===== src/rtl/clock_ctrl_pkg.sv =====
// Shared mode/field encodings for the clock user-interface sequencer.
// Mode order and field rotation helpers live here so the top stays readable.
package clock_ctrl_pkg;

  typedef enum logic [1:0] {
    MODE_RUN       = 2'd0,
    MODE_SET_TIME  = 2'd1,
    MODE_SET_ALARM = 2'd2
  } mode_e;

  localparam logic [2:0] FIELD_SEC  = 3'b001;
  localparam logic [2:0] FIELD_MIN  = 3'b010;
  localparam logic [2:0] FIELD_HOUR = 3'b100;

  function automatic mode_e next_mode(input mode_e m);
    mode_e r;
    unique case (m)
      MODE_RUN:      r = MODE_SET_TIME;
      MODE_SET_TIME: r = MODE_SET_ALARM;
      default:       r = MODE_RUN;
    endcase
    return r;
  endfunction

  // hour -> sec -> min -> hour
  function automatic logic [2:0] next_field(input logic [2:0] f);
    return {f[1:0], f[2]};
  endfunction

endpackage


===== src/rtl/btn_repeat.sv =====
// Rising-edge detector for up/down with optional hold-to-repeat.
// Repeat support is built only when CLOCK_CTRL_AUTOREPEAT_EN is defined.
module btn_repeat #(
  parameter int unsigned DELAY = 8,
  parameter int unsigned RATE  = 2
) (
  input  logic clk,
  input  logic rst,
  input  logic btn_i,
  input  logic other_i,
  input  logic tick_i,
  input  logic arm_i,
  input  logic clr_i,
  output logic edge_o,
  output logic press_evt_o
);

  logic prev_q;

  always_ff @(posedge clk) begin
    if (rst) prev_q <= 1'b0;
    else     prev_q <= btn_i;
  end

  assign edge_o = btn_i & ~prev_q;

`ifdef CLOCK_CTRL_AUTOREPEAT_EN
  localparam int unsigned CW = $clog2(DELAY + 1);

  logic [CW-1:0] cnt_q, cnt_d;
  logic          rpt;
  logic          alone;

  assign alone = btn_i & ~other_i;

  // After the first repeat, restart RATE ticks short of the trigger point
  always_comb begin
    cnt_d = cnt_q;
    rpt   = 1'b0;
    if (!alone || !arm_i || clr_i) begin
      cnt_d = '0;
    end else if (tick_i) begin
      if (cnt_q == CW'(DELAY - 1)) begin
        rpt   = 1'b1;
        cnt_d = CW'(DELAY - RATE);
      end else begin
        cnt_d = cnt_q + 1'b1;
      end
    end
  end

  always_ff @(posedge clk) begin
    if (rst) cnt_q <= '0;
    else     cnt_q <= cnt_d;
  end

  assign press_evt_o = edge_o | rpt;
`else
  localparam int unsigned unused_cfg_p = DELAY + RATE;
  logic unused_in;
  assign unused_in   = ^{other_i, tick_i, arm_i, clr_i};
  assign press_evt_o = edge_o;
`endif

endmodule


===== src/rtl/clock_mode_ctrl.sv =====
// Button sequencer for the multi-mode clock: mode FSM, field select, strobes.
// Optional hold-to-repeat on up/down: CLOCK_CTRL_AUTOREPEAT_EN.
module clock_mode_ctrl
  import clock_ctrl_pkg::*;
#(
  parameter int unsigned IDLE_TIMEOUT = 10,
  parameter int unsigned REPEAT_DELAY = 8,
  parameter int unsigned REPEAT_RATE  = 2
) (
  input  logic       clk,
  input  logic       rst,
  input  logic       tick_1hz,
  input  logic       tick_fast,
  input  logic       btn_mode,
  input  logic       btn_sel,
  input  logic       btn_up,
  input  logic       btn_down,
  input  logic       btn_stop,
  input  logic       alarming,
  output logic [1:0] mode,
  output logic [2:0] field,
  output logic [2:0] time_inc,
  output logic [2:0] time_dec,
  output logic [2:0] alarm_inc,
  output logic [2:0] alarm_dec,
  output logic       alarm_en,
  output logic       dis_alarm,
  output logic       time_hold,
  output logic       blink
);

  localparam int unsigned IW = $clog2(IDLE_TIMEOUT + 1);

  mode_e         mode_q, mode_d;
  logic [2:0]    field_q, field_d;
  logic          alarm_en_q, alarm_en_d;
  logic          blink_q, blink_d;
  logic [IW-1:0] idle_q, idle_d;
  logic [2:0]    tinc_q, tinc_d, tdec_q, tdec_d;
  logic [2:0]    ainc_q, ainc_d, adec_q, adec_d;
  logic          dis_q, dis_d;
  logic          pmode_q, psel_q, pstop_q;

  logic mode_edge, sel_edge, stop_edge;
  logic up_edge, dn_edge, up_evt, dn_evt;
  logic in_set, any_edge;

  assign mode_edge = btn_mode & ~pmode_q;
  assign sel_edge  = btn_sel  & ~psel_q;
  assign stop_edge = btn_stop & ~pstop_q;
  assign in_set    = (mode_q != MODE_RUN);
  assign any_edge  = mode_edge | sel_edge | stop_edge | up_edge | dn_edge;

  btn_repeat #(
    .DELAY(REPEAT_DELAY),
    .RATE (REPEAT_RATE)
  ) u_up (
    .clk        (clk),
    .rst        (rst),
    .btn_i      (btn_up),
    .other_i    (btn_down),
    .tick_i     (tick_fast),
    .arm_i      (in_set),
    .clr_i      (mode_edge | sel_edge),
    .edge_o     (up_edge),
    .press_evt_o(up_evt)
  );

  btn_repeat #(
    .DELAY(REPEAT_DELAY),
    .RATE (REPEAT_RATE)
  ) u_dn (
    .clk        (clk),
    .rst        (rst),
    .btn_i      (btn_down),
    .other_i    (btn_up),
    .tick_i     (tick_fast),
    .arm_i      (in_set),
    .clr_i      (mode_edge | sel_edge),
    .edge_o     (dn_edge),
    .press_evt_o(dn_evt)
  );

  always_ff @(posedge clk) begin
    if (rst) begin
      mode_q     <= MODE_RUN;
      field_q    <= FIELD_HOUR;
      alarm_en_q <= 1'b0;
      blink_q    <= 1'b0;
      idle_q     <= '0;
      tinc_q     <= '0;
      tdec_q     <= '0;
      ainc_q     <= '0;
      adec_q     <= '0;
      dis_q      <= 1'b0;
      pmode_q    <= 1'b0;
      psel_q     <= 1'b0;
      pstop_q    <= 1'b0;
    end else begin
      mode_q     <= mode_d;
      field_q    <= field_d;
      alarm_en_q <= alarm_en_d;
      blink_q    <= blink_d;
      idle_q     <= idle_d;
      tinc_q     <= tinc_d;
      tdec_q     <= tdec_d;
      ainc_q     <= ainc_d;
      adec_q     <= adec_d;
      dis_q      <= dis_d;
      pmode_q    <= btn_mode;
      psel_q     <= btn_sel;
      pstop_q    <= btn_stop;
    end
  end

  always_comb begin
    mode_d     = mode_q;
    field_d    = field_q;
    alarm_en_d = alarm_en_q;
    blink_d    = blink_q;
    idle_d     = idle_q;
    tinc_d     = '0;
    tdec_d     = '0;
    ainc_d     = '0;
    adec_d     = '0;
    dis_d      = stop_edge & alarming;

    if (!in_set)              idle_d = '0;
    else if (any_edge)        idle_d = '0;
    else if (tick_1hz)        idle_d = idle_q + 1'b1;

    if (!in_set)              blink_d = 1'b0;
    else if (tick_fast)       blink_d = ~blink_q;

    if (mode_edge) begin
      mode_d  = next_mode(mode_q);
      idle_d  = '0;
      blink_d = 1'b0;
      if (mode_d != MODE_RUN) field_d = FIELD_HOUR;
    end else if (in_set && idle_d == IW'(IDLE_TIMEOUT)) begin
      mode_d  = MODE_RUN;
      idle_d  = '0;
      blink_d = 1'b0;
    end else if (in_set && sel_edge) begin
      field_d = next_field(field_q);
    end else begin
      unique case (1'b1)
        mode_q == MODE_SET_TIME: begin
          if (up_evt && !dn_evt) tinc_d = field_q;
          if (dn_evt && !up_evt) tdec_d = field_q;
        end
        mode_q == MODE_SET_ALARM: begin
          if (up_evt && !dn_evt) ainc_d = field_q;
          if (dn_evt && !up_evt) adec_d = field_q;
        end
        default: begin
          if (up_edge) alarm_en_d = ~alarm_en_q;
        end
      endcase
    end
  end

  always_comb begin
    mode      = mode_q;
    field     = field_q;
    time_inc  = tinc_q;
    time_dec  = tdec_q;
    alarm_inc = ainc_q;
    alarm_dec = adec_q;
    alarm_en  = alarm_en_q;
    dis_alarm = dis_q;
    time_hold = (mode_q == MODE_SET_TIME);
    blink     = blink_q;
  end

endmodule


===== config.mk =====
export PLATFORM = ihp-sg13g2
export DESIGN_NAME = clock_mode_ctrl
export DESIGN_NICKNAME = d
export VERILOG_FILES = /design/src/rtl/clock_ctrl_pkg.sv /design/src/rtl/btn_repeat.sv /design/src/rtl/clock_mode_ctrl.sv
export SDC_FILE = /design/constraint.sdc
export NUM_CORES = 1
export LEC_CHECK = 0
export BUFFER_PORTS_ARGS = -buffer_cell sg13g2_buf_2
export CORE_MARGIN = 25
export CORE_UTILIZATION = 53
export DETAILED_ROUTE_END_ITERATION = 6
export PLACE_DENSITY = 0.77
export REMOVE_ABC_BUFFERS = 1
export SYNTH_ARGS = -nofsm -noshare
export SYNTH_HDL_FRONTEND = slang
export SYNTH_SLANG_ARGS = --single-unit
export TNS_END_PERCENT = 10

===== constraint.sdc =====
create_clock -name clk -period 1.4 [get_ports clk]
set_input_delay 0.07 -clock clk [delete_from_list [all_inputs] [get_ports clk]]
set_output_delay 0.07 -clock clk [all_outputs]
set_load 0.02 [all_outputs]

After elaboration in Yosys (flattened, before gate mapping)
Cells that the tools add are included.
- flip-flop bits (word level): 29
- input bits: 10
- output and inout bits: 21
- word-level logic and storage cells: 76
- add/subtract/negate cells: 1
- equality and inequality tests: 5
- mux-type cells: 13
- bitwise gates (word level): 24
- reduce and logical (&&, ||, !) cells: 18
- operators with widths (kind ; count):
    two-way mux 3 bit ; 6
    NOT 1 bit ; 14
    two-way mux 4 bit ; 3
    OR reduction 5 bit ; 2
    nonzero test 2 bit ; 4
    AND 1 bit ; 6
    two-way mux 2 bit ; 3
    AND reduction 5 bit ; 1
    adder 4 x 1 -> 4 bit, second input constant ; 1
    equality test 4 bit, second input constant ; 1
    logical AND 1 bit ; 4
    bitwise OR 1 bit ; 4
    case mux 2 bit (2 select lines) ; 1
    OR reduction 4 bit ; 1
    AND reduction 3 bit ; 1
    OR reduction 3 bit ; 1
    equality test 2 x 1 -> 1 bit, second input constant ; 1
    equality test 2 bit, second input constant ; 1
    zero test 1 bit ; 2
    zero test 2 bit ; 1
    != test 2 x 1 -> 1 bit, second input constant ; 1
    != test 2 bit, second input constant ; 1
    OR reduction 2 bit ; 1

Longest topological paths before layout
Gate-level depths: netlist of run 1.
- word-level depth: 12
- gate-level depth with buffers: 5
- gate-level depth less buffers: 4

Hierarchy
Synthesis of run 1 repeated with hierarchy kept, for this count alone.
- cells, all modules: 137
- area total of the unflattened synthesis: 2433.1 um^2
- modules (own cells, without submodules) (module ; times used ; cells each ; area each (um^2) ; seq. area each (um^2)):
    clock_mode_ctrl ; 1 ; 127 ; 2255.3 ; 1322.7
    btn_repeat ; 2 ; 5 ; 88.9 ; 49.0

Worst setup path before layout of run 1
No wires, ideal clock.
- kind: register to register
- from: register mode_q[0], in the netlist mode[0]
- to: register mode_q[0], in the netlist mode[0]
- library setup time: 0.127 ns
- arrival time: 0.936 ns
- required time: 1.273 ns
- slack: 0.337 ns
- cell stages (with the launch flop): 5
- path buffers: 0
- clock period less this slack: 1.063 ns
- cells stage by stage: dfrbpq_1 or2_1 nand4_1 nor4_2 o21ai_1
- word-level cells in the longest chain between the ends: 5
- elaborated cells on any way between the ends: 10
- classes of those cells: 2 x eq/ne; 4 x mux; 4 x reduce/logical
- ends and longest elaborated chain (element ; line ; source):
    from (decl) ; clock_mode_ctrl.sv:34 ; mode_e mode_q, mode_d;
    from (signal assigned) ; clock_mode_ctrl.sv:100 ; mode_q <= mode_d;
    nonzero test 2 bit ; clock_mode_ctrl.sv:51 ; assign in_set = (mode_q != MODE_RUN);
    two-way mux 4 bit ; clock_mode_ctrl.sv:128 ; if (!in_set) idle_d = '0;
    equality test 4 bit ; clock_mode_ctrl.sv:140 ; end else if (in_set && idle_d == IW'(IDLE_TIMEOUT)) begin
    logical AND 1 bit ; clock_mode_ctrl.sv:140 ;
    nonzero test 2 bit (no source line) ; n/a ;
Several ways; a longest one is shown, not always the timed one. The select of a mux whose other input is x is not followed.
A chain may end at the register's enable or synchronous reset.

Worst setup path in the final report of run 1
- from: input btn_down
- to: register mode_q[1], in the netlist mode[1]
- word-level cells in the longest chain between the ends: 7
- ends and longest elaborated chain (element ; line ; source):
    from (decl) ; clock_mode_ctrl.sv:17 ; input logic btn_down,
    AND 1 bit ; btn_repeat.sv:25 ; assign edge_o = btn_i & ~prev_q;
    bitwise OR 1 bit ; clock_mode_ctrl.sv:52 ; assign any_edge = mode_edge | sel_edge | stop_edge | up_edge | dn_edge;
    two-way mux 4 bit ; clock_mode_ctrl.sv:129 ; else if (any_edge) idle_d = '0;
    two-way mux 4 bit ; clock_mode_ctrl.sv:128 ;
    equality test 4 bit ; clock_mode_ctrl.sv:140 ;
    logical AND 1 bit ; clock_mode_ctrl.sv:140 ;
    nonzero test 2 bit (no source line) ; n/a ;
Every way passes these cells.

==> key figures, run 1 <==
Detailed routing
  – Detailed Routing Iterations Pass 1: 4
  – Via density: 5.25
  – Routed Antenna Nets: 0
  – WL/cell: roughly 22 microns
  – DRT iter0 DRCs: 93
  – Routed Wire Length: between 4000 and 5000 microns
  – DR vias: 1045
  – Residual DRC: 0

STA
  – Skew final: 0.00989 ns
  – Setup_tns: 0 ns
  – Slew margin rel.: about nine tenths
  – Fin crit period: approximately 1.1 ns
  – RSZ-0062 raised after global routing: no
  – Slew Viols, Final: 0
  – Final Hold Fails: 0
  – Hold slack: between 0.02 and 0.025 ns
  – Final period util: about 82%
  – Setup Viol. Count Final: 0
  – Fmax: between 800 and 900 MHz
  – Max-fanout violation count: 0
  – Worst slew pin tran: around 0.3 ns

Layout
  – Design area: 0.00298 sq mm
  – ANT cells: 0
  – Final core occ: about 71%
  – Fillers: 204
  – Layout net count: 208
  – Share of layout cells above drive strength 1: 20.6%
  – Area growth from synthesis to layout: 28.9%
  – Post-route insts no fill: slightly below 200

GRT
  – Total GRT Usage: 4.81%
  – Global-route wire length before repair: 6930 microns
  – Vias in the first global route: approximately 1100
  – Grt total ovfl: 0
  – Pin count of the biggest net entering global routing: 9
  – Antenna violations before repair: 0

Worst setup path
  – Crit path DAT: ~1.3 ns
  – Reg2reg end: mode[1]$_SDFFE_PP0P_
  – CP Max Fanout: 5
  – R2R Setup Slk: 0.34 ns
  – Worst EP required: 1.50 ns
  – Reg2Reg Depth: 4
  – CP startpoint kind: input port
  – Reg-to-reg startpoint: pmode_q$_SDFF_PP0_
  – Critical Path Sink Type: flip-flop
  – WS Path Type: input port to flip-flop

Hold path
  – Hold WC Path Type: input port to flip-flop
  – Hold Crit Start: alarming
  – Hold Path End: dis_alarm$_SDFF_PP0_
  – Hold depth: 3

Logic synthesis
  – Mapped Cells: 121
  – Yosys Warn Count: 1
  – Synth area leaders: dfrbpq_1 61%, and2_1 5.5%, nor3_1 3.9%, nor2b_1 3.5%, nand3_1 2.7%
  – Sequential area share after synthesis: between 60% and 70%
  – Post-synth cell types: 25
  – Top cell type's share of synthesized area: between 60% and 70%
  – Top-count cell post-synth: dfrbpq_1
  – Flops & latches, synth: 29
  – Main flop type after synthesis: dfrbpq_1
  – Post-synth top area cell: dfrbpq_1
  – Most instantiated cells after synthesis: 29 x dfrbpq_1, 14 x and2_1, 10 x nor3_1
  – Syn_area_per_cell: between 15 and 20 sq um
  – Mapped Area: 0.00231 sq mm

Clocking
  – Clock Pin Slew Worst Setup and Hold Paths: about 0.050 ns
  – Clock buffer depth: 2
  – CTS tree: done
  – CTS root buf: buf_2
  – H-tree Lvls: 3
  – Post-CTS setup buffer count: 0
  – CTS Sinks: 29
  – Inserted Clock Buffers: 9
  – Clk Latency, worst-skew pair: roughly 0.23 ns

Placement
  – Routability congestion estimate from global placement: approximately 0.5
  – # port buffers: 30
  – Cell count after placement: 181
  – Placed wire-length estimate: approximately 3400 microns
  – Placed Instance Area: 0.00279 sq mm

Floorplanning
  – Tapcell Cnt: 0
  – Core Rows: 17
  – Initial core utilization: between 50% and 60%
  – Die height: 116 microns
  – I/O pins: 31
  – Chip width: 116 microns
  – Die area: ~0.013 sq mm
  – Core ar.: ~0.0042 sq mm

Flow run
  – Max-cap viol count: 0

Power
  – LEAKAGE: around 90 nW
  – PD cells: 527 mW/mm^2
  – Max rail drop VDD: 0.00274 V

Outcome
  – Status: finished clean
state kept, by name, indices dropped and copies added, names as in the netlist:
| signal | flops |
|---|---|
| idle_q | 4 |
| alarm_dec | 3 |
| alarm_inc | 3 |
| field | 3 |
| time_dec | 3 |
| time_inc | 3 |
| mode | 2 |
| alarm_en | 1 |
| blink | 1 |
| dis_alarm | 1 |
| pmode_q | 1 |
| psel_q | 1 |
| pstop_q | 1 |
| u_dn.prev_q | 1 |
| u_up.prev_q | 1 |
layout by cell type (no fill, tap or decap):
cell type,instances
buf_2,39
dfrbpq_1,29
tiehi,29
and2_1,14
nor3_1,10
nor2b_1,9
inv_1,8
nand3_1,7
nand2b_1,6
dlygate4sd3_1,6
nand2_1,5
o21ai_1,5
a21oi_1,5
nor2_1,4
xor2_1,4
buf_1,4
nand4_1,3
or2_1,2
nor4_1,2
mux2_1,2
nand2b_2,1
a22oi_1,1
xnor2_1,1
nor4_2,1
or3_1,1
nand3b_1,1
metrics by stage:
stage | total power, W | setup slack (ns)
6_report | 0.00157 | 0.255
5_1_grt | 0.00163 | 0.187
4_1_cts | 0.00157 | 0.292
3_5_place_dp | 0.00126 | 0.350
3_3_place_gp | 0.00125 | 0.429
2_1_floorplan | 0.00122 | 0.337
area by class of cell:
type | instances | area [sq um] | share of cell area [%]
Sequential cell | 29 | 1420 | 47.6
Multi-Input combinational cell | 84 | 827 | 27.7
Timing Repair Buffer | 40 | 399 | 13.4
Tie cell | 29 | 210 | 7.06
Clock buffer | 9 | 81.6 | 2.74
Inverter | 5 | 27.2 | 0.912
Clock inverter | 3 | 16.3 | 0.547
worst max-delay path by stage:
stage / end / start
finish: mode[1]$_SDFFE_PP0P_ / btn_down
global route: mode[1]$_SDFFE_PP0P_ / btn_down
CTS: mode[1]$_SDFFE_PP0P_ / btn_down
detailed placement: mode[1]$_SDFFE_PP0P_ / mode[0]$_SDFFE_PP0P_
global placement: mode[1]$_SDFFE_PP0P_ / pmode_q$_SDFF_PP0_
floorplan: mode[0]$_SDFFE_PP0P_ / mode[0]$_SDFFE_PP0P_
per-layer routing:
layer | GRT usage [%] | up-vias | wire (microns)
Metal5 | 0 | - | 0
Metal3 | 7.07 | 24 | 1860
Metal2 | 12.6 | 466 | 2420
Metal1 | - | 555 | -
Metal4 | 0.272 | 0 | 155
critical path: stages:
cell,delay (ns)
dlygate4sd3_1,0.37
buf_2,0.09
nand2b_1,0.08
nand4_1,0.28
nor4_2,0.25
o21ai_1,0.11
timing repair:
action,in CTS,in global routing
endpoints found under the setup margin,0,0
hold buffers,2,4
hold endpoints to repair,2,4
resized for setup,0,0
cells by family after synthesis:
kind of cell / share of synthesized area, %
muxes: 1.57
buffers and inverters: 2.51
other: 0.314
and+or+nand+nor: 26.7
AOI/OAI and AO/OA: 4.39
xor gates and xnor gates: 3.14
DFF: 61.4
report_power, final:
part           total (W)  switching [W]  internal [W]
registers        0.00114     0.00000652       0.00113
logic           0.000116      0.0000677     0.0000485
clock network   0.000317       0.000185      0.000132
total            0.00157       0.000259       0.00131
(Power assumes the default switching activity.)
==> run 2: changes to the inputs <==
Settings changed: ABC_AREA set to 1.
Clock period 1.4 ns to 1.1 ns, I/O delays scaled along.
==> run 2 against run 1 <==
  * Final cell count increased by 9.5%
  * Global-route usage about the same
  * Clock skew decreased by 0.0027 ns
  * Register-to-register slack got worse by 0.34 ns
  * Critical endpoint is now time_inc[1]$_SDFF_PP0_
  * Total power increased by 29%
  * Non-clock buffer count increased by 8
==> key figures, run 2 <==
Worst setup path
  – CP Cell Sequence: nand2_2, nor2_2, nand2_2, xnor2_1, nand2_2, nand3_1, buf_4, nor3_1
  – Critical Path Sink Type: flip-flop
  – CP max stage cell: dfrbpq_2
  – Crit path DAT: 1.18 ns (-0.07 ns)
  – Reg-to-reg startpoint: idle_q[0]$_SDFF_PP0_
  – Reg2Reg Depth: 8 (+4)
  – Crit-path leading delay family: simple AND/OR/NAND/NOR gates
  – CP startpoint kind: flip-flop
  – Largest stage delay, worst path: 0.21 ns (-0.16 ns)
  – Critical path depth: 8 (+2)
  – Worst EP required: 1.19 ns (-0.31 ns)
  – Reg2reg end: time_inc[1]$_SDFF_PP0_
  – CP Max Fanout: 6 (+1)
  – Crit path to: time_inc[1]$_SDFF_PP0_
  – Crit path launch: idle_q[0]$_SDFF_PP0_
  – Worst path buffer plus inverter count: 1 (-1)
  – R2R Setup Slk: 0.001 ns (-0.34 ns)
  – CP most frequent cell: nand2_2
  – WS Path Type: flip-flop to flip-flop

Clocking
  – H-tree Lvls: 3 (unchanged)
  – CTS root buf: buf_2
  – Clock Pin Slew Worst Setup and Hold Paths: 0.05 ns (about the same)
  – CTS Sinks: 29 (unchanged)
  – CTS tree: done
  – Clk Latency, worst-skew pair: 0.23 ns (about the same)
  – Inserted Clock Buffers: 9 (unchanged)
  – Clock buffer depth: 2 (unchanged)

Detailed routing
  – Routed Wire Length: 4430 microns (about the same)
  – WL Metal4: 23 microns (-85%)
  – WL/cell: 20.3 microns (-8.8%)
  – Residual DRC: 0 (unchanged)
  – Via density: 4.80 (-8.5%)
  – Metal2 Routed Length: 2700 microns (+11%)
  – DR vias: 1047 (+0.19%)
  – Highest metal used: Metal4
  – Detailed Routing Iterations Pass 1: 4 (unchanged)
  – DRT iter0 DRCs: 45 (-52%)
  – WL Metal3: 1710 microns (-7.9%)
  – Routed Antenna Nets: 0 (unchanged)

Layout
  – Most flops, register: idle_q
  – Final core occ: 74.4% (+3.3 points)
  – Design area: 0.00317 sq mm (+6.1%)
  – Fillers: 213 (+4.4%)
  – Area growth from synthesis to layout: 33.5%
  – Layout net count: 227 (+9.1%)
  – Share of layout cells above drive strength 1: 33.9% (+13 points)
  – Multi-input logic area: 860 sq um (+3.9%)
  – Most frequent cells in the layout: 40 x buf_2, 29 x tiehi, 26 x dfrbpq_1, 21 x nand2_1
  – Max FFs per register: 4 (unchanged)
  – Sequential Area: 0.00143 sq mm (+0.38%)
  – ANT cells: 0 (unchanged)
  – Commonest non-fill, non-tap cell in the layout: buf_2

Logic synthesis
  – Synth area leaders: dfrbpq_1 60%, nand2_1 7.0%, nor2_1 4.9%, nor3_1 4.2%, nor3_2 4.1%
  – Post-synth top area cell: dfrbpq_1
  – Most instantiated cells after synthesis: 29 x dfrbpq_1, 23 x nand2_1, 16 x nor2_1
  – Mapped Cells: 133 (+9.9%)
  – Flops & latches, synth: 29 (unchanged)
  – Syn_area_per_cell: 17.8 sq um (-6.7%)
  – Post-synth cell types: 22 (-12%)
  – Top-count cell post-synth: dfrbpq_1
  – Sequential area share after synthesis: 59.9% (-1.5 points)
  – Main flop type after synthesis: dfrbpq_1
  – Top cell type's share of synthesized area: 59.9% (-1.5 points)
  – Mapped Area: 0.00237 sq mm (+2.5%)
  – Yosys Warn Count: 1 (unchanged)

STA
  – Slew margin rel.: 90.5% (+2.4 points)
  – Slew Viols, Final: 0 (unchanged)
  – Worst slew pin tran: 0.238 ns (-0.0603 ns)
  – Setup_tns: 0 ns (unchanged)
  – RSZ-0062 raised after global routing: yes
  – Fin crit period: about 1.1 ns
  – Max-fanout violation count: 0 (unchanged)
  – Skew final: 0.00717 ns (-0.00272 ns)
  – Final period util: between 90% and 100%
  – Setup Viol. Count Final: 0 (unchanged)
  – Fmax: 910 MHz
  – Final Hold Fails: 0 (unchanged)

GRT
  – Vias in the first global route: 1106 (+3.1%)
  – Grt total ovfl: 0 (unchanged)
  – Antenna violations before repair: 0 (unchanged)
  – Pin count of the biggest net entering global routing: 9 (unchanged)
  – Total GRT Usage: 4.77% (-0.041 points)
  – Global-route wire length before repair: 7000 microns (+0.94%)

Outcome
  – Status: finished clean

Floorplanning
  – Chip width: 117 microns (+0.71%)
  – Core ar.: 0.00426 sq mm (+1.5%)
  – I/O pins: 31 (unchanged)
  – Core Rows: 17 (unchanged)
  – Die area: 0.0137 sq mm (+1.4%)
  – Die height: 117 microns (+0.71%)
  – Initial core utilization: 55.7% (+0.56 points)
  – Tapcell Cnt: 0 (unchanged)

Flow run
  – Max-cap viol count: 0 (unchanged)

Placement
  – Routability congestion estimate from global placement: 0.519 (+3.3%)
  – Placed wire-length estimate: 3450 microns (+2.7%)
  – Placed Instance Area: 0.00283 sq mm (+1.6%)
  – # port buffers: 30 (unchanged)

Hold path
  – Hold WC Path Type: input port to flip-flop

Power
  – Max rail drop VDD: 0.00342 V (+25%)
  – LEAKAGE: 83.2 nW (-7.6%)
  – PD cells: 642 mW/mm^2 (+22%)
[run 2: cell types whose count changed in the layout (fill, tap and decap cells not counted), moves of 4 or more]
cell	previous run	this run
and2_1	14	1
buf_1	4	8
inv_1	8	14
nand2_1	5	21
nand2b_1	6	1
nor2_1	4	14
nor2_2	0	9
nor2b_1	9	2
nor3_1	10	3
nor3_2	0	14
xor2_1	4	0
[run 2: timing repair]
action                     CTS  global route
hold buffers                 7             0
resized for setup            6            13
pin swaps                    1             5
hold endpoints to repair     6             0
setup endpoints to repair   16            17
setup buffers                0             4
[run 2: routing by layer]
layer / vias up / GRT usage [%]
Metal1: 586 / -
Metal2: 456 / 12.7
Metal3: 5 / 7.04
Metal4: 0 / 0
Metal5: - / 0
[run 2: power breakdown]
part	total [W]	internal (W)	switching [W]
sequential	0.00146	0.00145	0.0000107
clock	0.000401	0.000168	0.000233
combinational	0.000170	0.0000655	0.000104
[run 2: layout make-up]
cell class / instances / area share [%]
inverter: 14 / 2.81
clock buffer: 9 / 2.58
multi-input combinational: 86 / 27.2
clock inverter: 3 / 0.516
timing repair buffer: 48 / 15.2
sequential: 29 / 45.0
tie: 29 / 6.65
[run 2: kinds of logic after synthesis]
kind of cell	count (synthesis)	synth area share [%]
simple gates	74	27.9
buf+inv	17	6.58
compound gates	9	3.44
xor+xnor	3	1.84
flops	29	59.9
other cells	1	0.306
[run 2: stage by stage]
stage	worst slack [ns]	std cells	power (W)	hold WS [ns]
finish	0.00118	218	0.00203	0.0313
CTS	-0.00872	214	0.00203	0.0214
detailed placement	-0.0769	195	0.00162	0.201
global placement	0.0499	195	0.00162	0.194
floorplan	-0.204	158	0.00156	0.108
global route	-0.0736	218	0.00211	0.00784
[run 2: how the worst min path moves through the flow]
stage               depth (start not counted)  startpoint  slack [ns]                      to
CTS                                         3   tick_fast        0.02      blink$_SDFFE_PP0P_
floorplan                                   1         rst        0.11   field[0]$_SDFFE_PP0P_
detailed placement                          2         rst        0.20  u_up.prev_q$_SDFF_PP0_
finish                                      3   tick_fast        0.03      blink$_SDFFE_PP0P_
global placement                            2         rst        0.19  u_up.prev_q$_SDFF_PP0_
global route                                3   tick_fast       0.008      blink$_SDFFE_PP0P_
[run 2: worst reg2reg max path, stage delays in order (launching register included)]
cell and delay, ns:
dfrbpq_2 0.21, nand2_2 0.06, nor2_2 0.08, nand2_2 0.06
xnor2_1 0.13, nand2_2 0.06, nand3_1 0.13, buf_4 0.14
nor3_1 0.10
==> run 3: changes to the inputs <==
Settings changed: PLACE_DENSITY 0.77 to unset, PLACE_DENSITY_LB_ADDON set to 0.05.
==> run 3 against run 2 <==
  * Total power about the same
  * Clock-buffer cell count did not move
  * Largest power group unchanged
  * Critical path depth did not move
  * Sequential share of layout area about the same
  * Worst hold slack better by 0.018 ns
  * Final cell count did not move
  * Sequential cell count stayed put
  * Largest cell class unchanged
  * Register-to-register slack better by 0.02 ns
  * Non-clock buffer count did not move
  * First-iteration DRC count is 40% lower
  * Fmax grew 2.2%
  * Utilization decreased by 0.26 points
==> key figures, run 3 (synthesis gave the netlist of run 2 again) <==
Worst setup path
  – Critical Path Sink Type: flip-flop
  – WS Path Type: flip-flop to flip-flop
  – Largest stage delay, worst path: 0.19 ns (-0.02 ns)
  – CP startpoint kind: flip-flop
  – CP Cell Sequence: nor2_2, nor2_2, nand3_1, nor3_2, nand2_2, nand3_1, buf_2, nor3_2
  – CP Max Fanout: 5 (-1)
  – Crit path DAT: 1.18 ns (about the same)
  – CP max stage cell: dfrbpq_1
  – Worst EP required: 1.20 ns (about the same)
  – Worst path buffer plus inverter count: 1 (unchanged)
  – Crit-path leading delay family: simple AND/OR/NAND/NOR gates

Clocking
  – CTS Sinks: 29 (unchanged)
  – Clock Pin Slew Worst Setup and Hold Paths: 0.06 ns (about the same)
  – CTS tree: done
  – Clk Latency, worst-skew pair: 0.23 ns (about the same)
  – Clock buffer depth: 2 (unchanged)
  – H-tree Lvls: 3 (unchanged)
  – Inserted Clock Buffers: 9 (unchanged)
  – CTS root buf: buf_2

Power
  – Seq pwr share: 71.8% (about the same)
  – Combinational share of power: 8.4% (about the same)
  – Power Total: 0.00203 W (about the same)
  – LEAKAGE: 83.2 nW (-0.10%)
  – Sw power: 0.000347 W (-0.33%)
  – Clock group share of total power: 19.8% (about the same)
  – Max rail drop VDD: 0.00634 V (+85%)
  – Net Sw Frac: 17.1% (-0.050 points)
  – PD cells: 644 mW/mm^2 (+0.30%)
  – Pint: 0.00168 W (about the same)

Placement
  – # port buffers: 30 (unchanged)
  – Setup WS pre-CTS: 0.00347 ns (+0.0804 ns)
  – Routability congestion estimate from global placement: 0.514 (-0.96%)
  – Placed wire-length estimate: 3180 microns (-7.9%)

Layout
  – Commonest non-fill, non-tap cell in the layout: buf_2
  – Max FFs per register: 4 (unchanged)
  – Most frequent cells in the layout: 41 x buf_2, 29 x tiehi, 28 x dfrbpq_1, 22 x nand2_1
  – Share of layout cells above drive strength 1: 32.1% (-1.8 points)
  – Layout net count: 227 (unchanged)
  – Most flops, register: idle_q
  – Area growth from synthesis to layout: 33.1%
  – ANT cells: 0 (unchanged)
  – Fillers: 210 (-1.4%)

STA
  – RSZ-0062 raised after global routing: yes
  – Skew final: 0.0158 ns (+0.00868 ns)
  – Final period util: 97.7% (-2.2 points)
  – Slew margin rel.: 90.2% (-0.28 points)
  – Slew Viols, Final: 0 (unchanged)
  – Fmax: 930 MHz (+2.2%)
  – Setup Viol. Count Final: 0 (unchanged)
  – Worst slew pin tran: 0.245 ns (+0.00704 ns)
  – Hold slack: 0.0496 ns (+0.0183 ns)
  – Max-fanout violation count: 0 (unchanged)
  – Final WS setup: 0.0252 ns (+0.0240 ns)
  – Fin crit period: 1.07 ns (-0.0240 ns)
  – Final Hold Fails: 0 (unchanged)

Detailed routing
  – WL/cell: 18.7 microns (-8.1%)
  – Detailed Routing Iterations Pass 1: 4 (unchanged)
  – DR vias: 1042 (-0.48%)
  – WL Metal3: 1720 microns (+0.41%)
  – DRT iter0 DRCs: 27 (-40%)
  – Residual DRC: 0 (unchanged)
  – Metal2 Routed Length: 2290 microns (-15%)
  – Routed Wire Length: 4080 microns (-8.1%)
  – Routed Antenna Nets: 0 (unchanged)
  – Via density: 4.78 (-0.48%)
  – WL Metal4: 63 microns (+170%)

Outcome
  – Status: finished clean

Floorplanning
  – Die height: 117 microns (unchanged)
  – I/O pins: 31 (unchanged)
  – Core Rows: 17 (unchanged)
  – Core ar.: 0.00426 sq mm (unchanged)
  – Initial core utilization: 55.7% (unchanged)
  – Die area: 0.0137 sq mm (unchanged)
  – Chip width: 117 microns (unchanged)
  – Tapcell Cnt: 0 (unchanged)

GRT
  – Vias in the first global route: 1116 (+0.90%)
  – Pin count of the biggest net entering global routing: 9 (unchanged)
  – Total GRT Usage: 4.41% (-0.36 points)
  – Global-route wire length before repair: 6610 microns (-5.6%)
  – Grt total ovfl: 0 (unchanged)
  – Antenna violations before repair: 0 (unchanged)

Flow run
  – Max-cap viol count: 0 (unchanged)

Hold path
  – Hold WC Path Type: input port to flip-flop
-- run 3: per-layer routing --
| layer | GRT usage (%) | share of wire (%) | up-vias |
|---|---|---|---|
| Metal3 | 6.89 | 42 | 13 |
| Metal2 | 11.2 | 56 | 448 |
| Metal4 | 0 | 1.5 | 0 |
| Metal5 | 0 | 0 | - |
| Metal1 | - | - | 581 |
-- run 3: layout make-up --
cell class                 count  area [sq um]  share of cell area (%)
clock buffer                   9          81.6                    2.59
clock inverter                 3          16.3                   0.518
inverter                      14          88.9                    2.82
multi-input combinational     86           849                    26.9
sequential                    29          1420                    45.1
tie                           29           210                    6.67
timing repair buffer          48           486                    15.4
-- run 3: final timing paths --
| check | start | to | slack (ns) | cells after the start |
|---|---|---|---|---|
| hold / removal | tick_fast | blink$_SDFFE_PP0P_ | 0.05 | 3 |
| setup reg to reg | u_dn.prev_q$_SDFF_PP0_ | idle_q[0]$_SDFF_PP0_ | 0.03 | 8 |
| setup / recovery | u_dn.prev_q$_SDFF_PP0_ | idle_q[0]$_SDFF_PP0_ | 0.03 | 8 |
| hold reg to reg | pstop_q$_SDFF_PP0_ | dis_alarm$_SDFF_PP0_ | 0.32 | 2 |
-- run 3: repair_timing --
action | 4_1_cts | 5_1_grt
setup endpoints to repair | 4 | 17
setup buffers | 0 | 3
gates resized for setup | 3 | 12
pin swaps | 0 | 5
hold buffers | 7 | 0
endpoints found under the hold margin | 6 | 0
-- run 3: metrics by stage --
step	cell area, sq um	util, %	TNS [ns]	instances
after detailed placement	2840	66.7	0	196
after global placement	2840	66.7	0	196
after global routing	3160	74.1	-0.932	218
after CTS	3060	71.9	-0.00236	215
after floorplan	2510	-	-3.09	158
final	3160	74.1	0	218
-- run 3: worst min-delay path, delay by kind of cell --
kind | cells | cell delay [ns]
buf+inv | 1 | 0.06
simple gates | 1 | 0.04
xor+xnor | 1 | 0.08
-- run 3: power groups by stage --
stage	Sequential (W)	Clock (W)	Combinational [W]
final	0.00146	0.000402	0.000170
after CTS	0.00146	0.000414	0.000160
after floorplan	0.00149	0	0.0000747
after global placement	0.00148	0	0.000140
after global routing	0.00146	0.000457	0.000192
after detailed placement	0.00148	0	0.000143
